$ cat src/rtl/rs_syndrome_pkg.sv
// GF(2^8) constants, syndrome types and elaboration-time alpha-power helpers
// for the streaming RS(255,239) syndrome calculator.
package rs_syndrome_pkg;

  localparam int N_LEN             = 255;
  localparam int K_LEN             = 239;
  localparam int ROOTS_NUM         = N_LEN - K_LEN;
  localparam int SYMB_WIDTH        = 8;
  localparam int BUS_WIDTH_IN_SYMB = 4;
  localparam int FIRST_ROOT        = 1;
  localparam int POLY              = 285;
  localparam int SYMB_NUM          = 1 << SYMB_WIDTH;

  localparam int NBEATS     = (N_LEN + BUS_WIDTH_IN_SYMB - 1) / BUS_WIDTH_IN_SYMB;
  localparam int LAST_LANES = N_LEN - (NBEATS - 1) * BUS_WIDTH_IN_SYMB;
  localparam int CNT_W      = $clog2(NBEATS);

  typedef logic [SYMB_WIDTH-1:0] symb_t;
  typedef symb_t [ROOTS_NUM-1:0] synd_t;

  // alpha^e by repeated multiply-by-x with reduction by the field polynomial
  function automatic symb_t gen_alpha_to_symb(input int e);
    logic [SYMB_WIDTH:0] v;
    logic [SYMB_WIDTH:0] poly_v;
    poly_v = POLY[SYMB_WIDTH:0];
    v = 1;
    for (int n = 0; n < e; n++) begin
      v = v << 1;
      if (v[SYMB_WIDTH]) v = v ^ poly_v;
    end
    return v[SYMB_WIDTH-1:0];
  endfunction

  function automatic symb_t alpha_pow(input int e);
    return gen_alpha_to_symb(e % (SYMB_NUM - 1));
  endfunction

  // Column c holds alpha^(exp+c): the image of basis element alpha^c.
  function automatic logic [SYMB_WIDTH*SYMB_WIDTH-1:0] const_mult_matrix(input int exp);
    logic [SYMB_WIDTH*SYMB_WIDTH-1:0] m;
    m = '0;
    for (int c = 0; c < SYMB_WIDTH; c++) m[c*SYMB_WIDTH +: SYMB_WIDTH] = alpha_pow(exp + c);
    return m;
  endfunction

endpackage

$ cat src/rtl/rs_syndrome_gf_const_mult.sv
// Combinational multiply of one GF symbol by the constant alpha^EXP,
// realised as a fixed XOR matrix resolved at elaboration.
module gf_const_mult
  import rs_syndrome_pkg::*;
#(
  parameter int EXP = 0
) (
  input  symb_t din,
  output symb_t dout
);

  localparam logic [SYMB_WIDTH*SYMB_WIDTH-1:0] MAT = const_mult_matrix(EXP);

  always_comb begin
    dout = '0;
    for (int c = 0; c < SYMB_WIDTH; c++) begin
      if (din[c]) dout = dout ^ MAT[c*SYMB_WIDTH +: SYMB_WIDTH];
    end
  end

endmodule

$ cat src/rtl/rs_syndrome.sv
// Streaming RS syndrome calculator: Horner evaluation at ROOTS_NUM roots, W symbols/beat.
// RS_SYND_PIPE_EN adds an input register stage (latency 2 instead of 1); no backpressure.
module rs_syndrome
  import rs_syndrome_pkg::*;
(
  input  logic                                  clk,
  input  logic                                  rst,
  input  logic                                  s_valid,
  input  logic [BUS_WIDTH_IN_SYMB*SYMB_WIDTH-1:0] s_data,
  input  logic                                  s_last,
  output logic                                  s_ready,
  output logic                                  synd_valid,
  output logic [ROOTS_NUM*SYMB_WIDTH-1:0]       synd,
  output logic                                  err_det,
  output logic                                  len_err
);

  localparam int W = BUS_WIDTH_IN_SYMB;
  localparam int R = LAST_LANES;
  localparam logic [CNT_W-1:0] LAST_CNT = CNT_W'(NBEATS - 1);

  symb_t            lane       [W];
  symb_t            prod_full  [ROOTS_NUM][W];
  symb_t            prod_short [ROOTS_NUM][R];
  synd_t            t_full, t_short, t_sel;
  synd_t            fb_full, fb_short;
  synd_t            acc_q, acc_next;
  logic [CNT_W-1:0] beat_cnt;
  logic             cnt_last, beat_first, beat_final, beat_len_err;

  logic             a_vld, a_first, a_final, a_short, a_len_err;
  synd_t            a_t;

  assign s_ready = 1'b1;

  for (genvar i = 0; i < W; i++) begin : g_lane
    assign lane[i] = s_data[i*SYMB_WIDTH +: SYMB_WIDTH];
  end

  // Per root: lane weights for full and short beats, plus the Horner shift by alpha^(k*M).
  for (genvar j = 0; j < ROOTS_NUM; j++) begin : g_root
    localparam int K = FIRST_ROOT + j;
    for (genvar i = 0; i < W; i++) begin : g_full
      gf_const_mult #(.EXP(K * (W - 1 - i))) u_mul (.din(lane[i]), .dout(prod_full[j][i]));
    end
    for (genvar i = 0; i < R; i++) begin : g_short
      gf_const_mult #(.EXP(K * (R - 1 - i))) u_mul (.din(lane[i]), .dout(prod_short[j][i]));
    end
    gf_const_mult #(.EXP(K * W)) u_fb_full  (.din(acc_q[j]), .dout(fb_full[j]));
    gf_const_mult #(.EXP(K * R)) u_fb_short (.din(acc_q[j]), .dout(fb_short[j]));
  end

  always_comb begin
    t_full  = '0;
    t_short = '0;
    for (int j = 0; j < ROOTS_NUM; j++) begin
      for (int i = 0; i < W; i++) t_full[j] = t_full[j] ^ prod_full[j][i];
      for (int i = 0; i < R; i++) t_short[j] = t_short[j] ^ prod_short[j][i];
    end
  end

  // A premature s_last still uses the full-beat weights; only the counted last beat is short.
  assign cnt_last     = (beat_cnt == LAST_CNT);
  assign beat_first   = (beat_cnt == '0);
  assign beat_final   = s_last | cnt_last;
  assign beat_len_err = s_last ^ cnt_last;
  assign t_sel        = cnt_last ? t_short : t_full;

  always_ff @(posedge clk) begin
    if (rst) begin
      beat_cnt <= '0;
    end else if (s_valid) begin
      beat_cnt <= beat_final ? '0 : beat_cnt + 1'b1;
    end
  end

`ifdef RS_SYND_PIPE_EN
  logic  p_vld, p_first, p_final, p_short, p_len_err;
  synd_t p_t;

  always_ff @(posedge clk) begin
    if (rst) begin
      p_vld     <= 1'b0;
      p_first   <= 1'b0;
      p_final   <= 1'b0;
      p_short   <= 1'b0;
      p_len_err <= 1'b0;
      p_t       <= '0;
    end else begin
      p_vld     <= s_valid;
      p_first   <= beat_first;
      p_final   <= beat_final;
      p_short   <= cnt_last;
      p_len_err <= beat_len_err;
      p_t       <= t_sel;
    end
  end

  assign a_vld     = p_vld;
  assign a_first   = p_first;
  assign a_final   = p_final;
  assign a_short   = p_short;
  assign a_len_err = p_len_err;
  assign a_t       = p_t;
`else
  assign a_vld     = s_valid;
  assign a_first   = beat_first;
  assign a_final   = beat_final;
  assign a_short   = cnt_last;
  assign a_len_err = beat_len_err;
  assign a_t       = t_sel;
`endif

  always_comb begin
    acc_next = '0;
    for (int j = 0; j < ROOTS_NUM; j++) begin
      acc_next[j] = a_first ? a_t[j] : ((a_short ? fb_short[j] : fb_full[j]) ^ a_t[j]);
    end
  end

  always_ff @(posedge clk) begin
    if (rst) begin
      acc_q      <= '0;
      synd_valid <= 1'b0;
      synd       <= '0;
      err_det    <= 1'b0;
      len_err    <= 1'b0;
    end else begin
      synd_valid <= a_vld & a_final;
      if (a_vld) acc_q <= acc_next;
      if (a_vld && a_final) begin
        synd    <= acc_next;
        err_det <= |acc_next;
        len_err <= a_len_err;
      end
    end
  end

endmodule

$ cat config.mk
export PLATFORM = ihp-sg13g2
export DESIGN_NAME = rs_syndrome
export DESIGN_NICKNAME = d
export VERILOG_FILES = /design/src/rtl/rs_syndrome_pkg.sv /design/src/rtl/rs_syndrome_gf_const_mult.sv /design/src/rtl/rs_syndrome.sv
export SDC_FILE = /design/constraint.sdc
export NUM_CORES = 1
export LEC_CHECK = 0
export ABC_CLOCK_PERIOD_IN_PS = 2200
export BUFFER_PORTS_ARGS = -buffer_cell sg13g2_buf_2
export CAP_MARGIN = 25
export CORE_ASPECT_RATIO = 0.75
export CORE_MARGIN = 24
export CORE_UTILIZATION = 64
export DETAILED_ROUTE_END_ITERATION = 16
export PLACE_DENSITY = 0.84
export SLEW_MARGIN = 30
export SYNTH_ARGS = -nofsm -noshare
export SYNTH_HDL_FRONTEND = slang
export SYNTH_SLANG_ARGS = --single-unit
$ cat constraint.sdc
create_clock -name clk -period 2.2 [get_ports clk]
set_input_delay 0.11 -clock clk [delete_from_list [all_inputs] [get_ports clk]]
set_output_delay 0.11 -clock clk [all_outputs]
set_load 0.02 [all_outputs]
# [Yosys cells after proc, flatten, opt, wreduce, memory -nomap -nowiden]
# Cells that the tools add are included.
[op_classes] n_addsub=1 n_eq_ne=1 muxes=842 bitwise=806 n_reduce_logical=3
[ops] operator="$mux 8" n=330
[ops] operator="$mux 7" n=192
[ops] operator="$mux 6" n=155
[ops] operator="$not 4->4" n=211
[ops] operator="$xor 8x8->8" n=96
[ops] operator="$mux 5" n=86
[ops] operator="$not 5->5" n=84
[ops] operator="$not 3->3" n=119
[ops] operator="$not 2->2" n=84
[ops] operator="$not 6->6" n=27
[ops] operator="$not 3->4" n=38
[ops] operator="$mux 128" n=1
[ops] operator="$mux 4" n=32
[ops] operator="$reduce_or 128->1" n=1
[ops] operator="$not 2->3" n=30
[ops] operator="$mux 3" n=26
[ops] operator="$not 1->1 const A" n=77
[ops] operator="$not 1->2" n=33
[ops] operator="$mux 2" n=18
[ops] operator="$not 4->5" n=3
[ops] operator="$add 6x1->6 const B" n=1
[ops] operator="$eq 6x6->1 const B" n=1
[ops] operator="$logic_not 6->1" n=1
[ops] operator="$not 5->6" n=1
[ops] operator="other kinds (5)" n=6
[totals] register_bits=265 input_bits=36 output_inout_bits=132 word_cells=1674

# [Logic depth before layout (Yosys ltp)]
[depth] word_depth=22 depth_mapped=17 mapped_depth_nobuf=11

# [By module]
# Synthesis repeated with hierarchy kept, for this count alone.
[unflattened] cells_unflattened=4275 hier_area_um2=64553.3
[by_module_without_submodules] mod="rs_syndrome" instances=1 cells_each=2410 area_per_inst_um2=39855.6 seq_area_each_um2=12982.0
[by_module_without_submodules] mod="gf_const_mult at g_root[10].g_full[2].u_mul ..." instances=23 cells_each=16 area_per_inst_um2=232.2 seq_area_each_um2=0.0
[by_module_without_submodules] mod="gf_const_mult at g_root[15].g_full[2].u_mul ..." instances=14 cells_each=18 area_per_inst_um2=261.3 seq_area_each_um2=0.0
[by_module_without_submodules] mod="gf_const_mult at g_root[0].g_full[3].u_mul ..." instances=32 cells_each=8 area_per_inst_um2=58.1 seq_area_each_um2=0.0
[by_module_without_submodules] mod="gf_const_mult at g_root[12].g_full[2].u_mul ..." instances=8 cells_each=15 area_per_inst_um2=217.7 seq_area_each_um2=0.0
[by_module_without_submodules] mod="gf_const_mult at g_root[13].g_full[0].u_mul ..." instances=7 cells_each=17 area_per_inst_um2=246.8 seq_area_each_um2=0.0
[by_module_without_submodules] mod="gf_const_mult at g_root[10].g_full[1].u_mul ..." instances=6 cells_each=13 area_per_inst_um2=179.6 seq_area_each_um2=0.0
[by_module_without_submodules] mod="gf_const_mult at g_root[12].u_fb_full ..." instances=6 cells_each=12 area_per_inst_um2=174.2 seq_area_each_um2=0.0
[by_module_without_submodules] mod="gf_const_mult at g_root[13].g_full[1].u_mul ..." instances=5 cells_each=14 area_per_inst_um2=203.2 seq_area_each_um2=0.0
[by_module_without_submodules] mod="gf_const_mult at g_root[0].u_fb_full ..." instances=5 cells_each=13 area_per_inst_um2=174.2 seq_area_each_um2=0.0
[by_module_without_submodules] mod="gf_const_mult at g_root[12].g_full[0].u_mul ..." instances=3 cells_each=19 area_per_inst_um2=275.8 seq_area_each_um2=0.0
[by_module_without_submodules] mod="gf_const_mult at g_root[11].g_full[0].u_mul ..." instances=5 cells_each=11 area_per_inst_um2=159.7 seq_area_each_um2=0.0
[by_module_without_submodules] mod="gf_const_mult at g_root[4].u_fb_full ..." instances=3 cells_each=16 area_per_inst_um2=223.2 seq_area_each_um2=0.0
[by_module_without_submodules] mod="gf_const_mult at g_root[11].g_full[1].u_mul ..." instances=5 cells_each=9 area_per_inst_um2=130.6 seq_area_each_um2=0.0
[by_module_without_submodules] mod="10 more rows"

# [Least setup slack after synthesis]
# OpenSTA, ideal clock, no wires.
[synth_path] kind="reg2reg" start="reg beat_cnt[2]" end="reg err_det" setup_time_ps=129 arrival_time_ps=1842 t_required_ps=2071 slack_ps=229 stages_incl_launch_ff=16 path_buffers=6 period_less_slack_ps=1971 path_cell_list="dfrbpq_1 -> buf_2 -> and4_1 -> buf_2 -> and2_1 -> buf_2 -> buf_8 -> buf_4 -> buf_8 -> mux2_1 -> xnor2_1 -> nand4_1 -> nor4_2 -> nand4_1 -> nor4_2 -> a22oi_1"
[synth_between] elab_chain_len=5 elab_cells_between_ends=54 classes_between="eq/ne: 1; mux: 33; bitwise: 17; reduce/logical: 3"
[synth_rtl] item="from (decl)" line="rs_syndrome.sv:28" source="logic [CNT_W-1:0] beat_cnt;"
[synth_rtl] item="from (signal assigned)" line="rs_syndrome.sv:73" source="beat_cnt <= beat_final ? '0 : beat_cnt + 1'b1;"
[synth_rtl] item="$eq 6x6->1" line="rs_syndrome.sv:63" source="assign cnt_last = (beat_cnt == LAST_CNT);"
[synth_rtl] item="$mux 8 / $mux 128 (equally long branches)" line="rs_syndrome.sv:117, rs_syndrome.sv:67"
[synth_rtl] item="$xor 8x8->8" line="rs_syndrome.sv:117" source="acc_next[j] = a_first ? a_t[j] : ((a_short ? fb_short[j] : fb_full[j]) ^ a_t[j]);"
[synth_rtl] item="$mux 8" line="rs_syndrome.sv:117"
[synth_rtl] item="$reduce_or 128->1" line="rs_syndrome.sv:133" source="err_det <= |acc_next;"
[synth_rtl] item="to (signal assigned)" line="rs_syndrome.sv:133"
[synth_rtl] item="to (decl)" line="rs_syndrome.sv:14" source="output logic err_det,"
# Parallel ways exist; a longest one is shown, timed or not.
# A chain may end at the register's enable or synchronous reset.

# [Worst setup path after layout]
# Ends and elaborated chain as after synthesis.

==> results.md <==
* Power Density at 523 nW/µm²
* Clock sink count at 265
* Final-report setup violation count at 2
* Final instance count without filler cells at 4,226
* Mapped Area at 47,800 µm²
* R2R setup slack at -0.22 ns
* Max-fanout violation count at 0
* VDD IR-drop max at 0.0151 V
* Headroom to the max-slew limit at 0.808
* Post-synthesis sequential area ratio at 0.271
* Crit share post-route at 1.10
* Final nets at 4,256
* CTS tree: built
* Final Hold Fails at 0
* Root cell of the clock tree: buf_16
* Crit path capture type: flip-flop
* Ratio of cells with drive above 1 in the final layout at 0.114
* Layout area overhead at 20.0%
* Hold Path Class: in2reg
* Commonest non-fill, non-tap cell in the layout: xnor2_1
* Hold WS at 0.102 ns
* Worst-Margin Slew at 0.482 ns
* Placed Cells at 4,158
* Worst EP arrival at 2.58 ns
* Pwr Total at 30,000 µW
* Routed via count at 27,900
* Period minus WS final at 2.42 ns
* Vias in the first global route at 26,400
* Element type at the critical path start: flip-flop
* Placeable Area at 72,700 µm²
* Max clock buf depth at 3
* Initial core utilization at 0.658
* Cts bufs inserted at 43
* Vias per cell at 6.60
* Synth area leader: xnor2_1
* Worst R2R Path Depth at 14
* DRT antenna net count at 0
* Worst reg2reg endpoint: err_det
* WP data required at 2.36 ns
* Status: finished, violations left
* Tapcell Cnt at 0
* Leak at 1.46 µW
* Slew Viols, Final at 0
* Achievable frequency at 413 MHz
* CP max FO at 5
* Overflow after GRT at 0
* FF-to-FF Start: beat_cnt[2]
* Mean Syn Cell Area at 14.5 µm²
* Most used cells in the layout excluding fill and tap cells: xnor2_1, buf_1, nor2_1
* Worst skew pair latency at 0.29 ns
* Port Buf Inserts at 166
* Top cells by area, synth: xnor2_1, dfrbpq_1, xor2_1, nor2_1, buf_1
* CP Class: reg2reg
* Final core utilization at 0.789
* Syn Inst Count at 3,304
* Final wirelength at 155,000 µm
* Setup Skew at 0.0187 ns
* Estimated wirelength of the detail-placed design at 120,000 µm
* Post-route setup slack at -0.219 ns
* Initial antenna violation count at 0
* Yosys reg bits at 265
* Final setup TNS at -0.245 ns
* WHS Path Cells at 3
* DR WL/cell at 36.8 µm
* Synth warn at 1
* FP Rows at 61
* Dominant synthesized flop cell: dfrbpq_1
* First-pass GRT wire length at 221,000 µm
* Failing checks: setup timing
* Post-synthesis cell type count at 33
* Chip height at 285 µm
* Hold path startpoint: s_valid
* DIE AREA at 104,000 µm²
* Hold Path Sink: beat_cnt[0]
* # IOs at 168
* Htree depth at 3
* RSZ-0062 raised after global routing: yes
* Area share of the leading cell type in the synthesized netlist at 0.323
* Clock slew at reported path FFs at 0.03 ns
* Max Cap Viol at 0
* GPL Wtd Cong at 0.714
* Tot GR Track Use at 0.191
* First DRT Iteration DRCs at 3,661
* Residual DRC at 0
* Chip width at 364 µm
* Largest net degree at the start of global routing at 9
* Ant diodes at 0
* DRT Pass-1 Iters at 8
## metal layers
| metal | up-vias | GRT usage | wire length [µm] |
|---|---|---|---|
| Metal5 | - | 0.00798 | 3890 |
| Metal4 | 315 | 0.0496 | 25500 |
| Metal3 | 2950 | 0.294 | 64800 |
| Metal2 | 12500 | 0.430 | 61200 |
| Metal1 | 12100 | - | - |
## worst max-delay path, cell delays in order, from the launching register on
cell      delay (ns)
dfrbpq_2        0.20
buf_1           0.12
nor4_2          0.13
buf_2           0.13
buf_1           0.18
a21oi_1         0.12
xnor2_1         0.13
xnor2_1         0.12
xnor2_1         0.16
mux2_1          0.22
nand4_1         0.19
nor2_1          0.14
nand4_1         0.21
nor4_2          0.17
a22oi_1         0.09
## Yosys cell counts (15+ instances only)
| cell type | instances |
|---|---|
| nor3_1 | 46 |
| nor2b_1 | 66 |
| mux2_1 | 60 |
| dfrbpq_1 | 265 |
| xnor2_1 | 1063 |
| a21oi_1 | 169 |
| o21ai_1 | 161 |
| buf_2 | 93 |
| nand3_1 | 27 |
| buf_1 | 227 |
| buf_4 | 43 |
| nand2_1 | 222 |
| a221oi_1 | 15 |
| xor2_1 | 266 |
| inv_1 | 57 |
| buf_8 | 26 |
| and2_1 | 18 |
| a22oi_1 | 56 |
| nor2_1 | 344 |
## power by group
| part | total, µW | switching [µW] | internal [µW] |
|---|---|---|---|
| sequential | 8730 | 812 | 7910 |
| combinational | 16300 | 9700 | 6620 |
| clock | 4960 | 1660 | 3300 |
| total | 30000 | 12200 | 17800 |
## timing repair
action,CTS,global route
hold endpoints to repair,5,0
setup buffers,20,0
setup endpoints to repair,5,11
pin swaps,20,14
hold buffers,1,0
gates resized for setup,27,9
## how the worst max path moves through the flow
stage	slack (ns)	endpoint	from	cells past startpoint
global placement	-0.28	err_det	s_data[6]	13
global route	-0.24	err_det	beat_cnt[0]	12
finish	-0.22	err_det	beat_cnt[2]	14
floorplan	0.23	err_det	beat_cnt[2]	15
detailed placement	-0.51	err_det	beat_cnt[3]	14
CTS	-0.06	err_det	beat_cnt[2]	12
## logic make-up (layout without fill, tap and decap cells)
| logic type | after synthesis | after routing | share of synthesized area |
|---|---|---|---|
| AOI/OAI and AO/OA | 412 | 412 | 0.0827 |
| xor gates and xnor gates | 1329 | 1329 | 0.403 |
| buffers and inverters | 451 | 1108 | 0.0884 |
| DFF | 265 | 265 | 0.271 |
| muxes | 60 | 60 | 0.0228 |
| other | 1 | 266 | 0.000152 |
| and+or+nand+nor | 786 | 786 | 0.131 |
## metrics by stage
stage	area, µm²	setup WS, ns
after floorplan	49800	0.229
after global placement	54800	-0.281
after detailed placement	54800	-0.508
after CTS	57400	-0.0626
after global routing	57400	-0.244
final	57400	-0.219
## flip-flops by register name, summed over array words and instances, names as in the netlist
register,count
acc_q,128
synd,128
beat_cnt,6
err_det,1
len_err,1
synd_valid,1
## cell type report
type | instances | area, µm²
multi-input combinational | 2587 | 30700
fill | 2643 | 15300
sequential | 265 | 13000
timing repair buffer | 999 | 9200
clock buffer | 50 | 2270
tie | 266 | 1930
inverter | 58 | 318
clock inverter | 1 | 5.44
(Power assumes the default switching activity.)
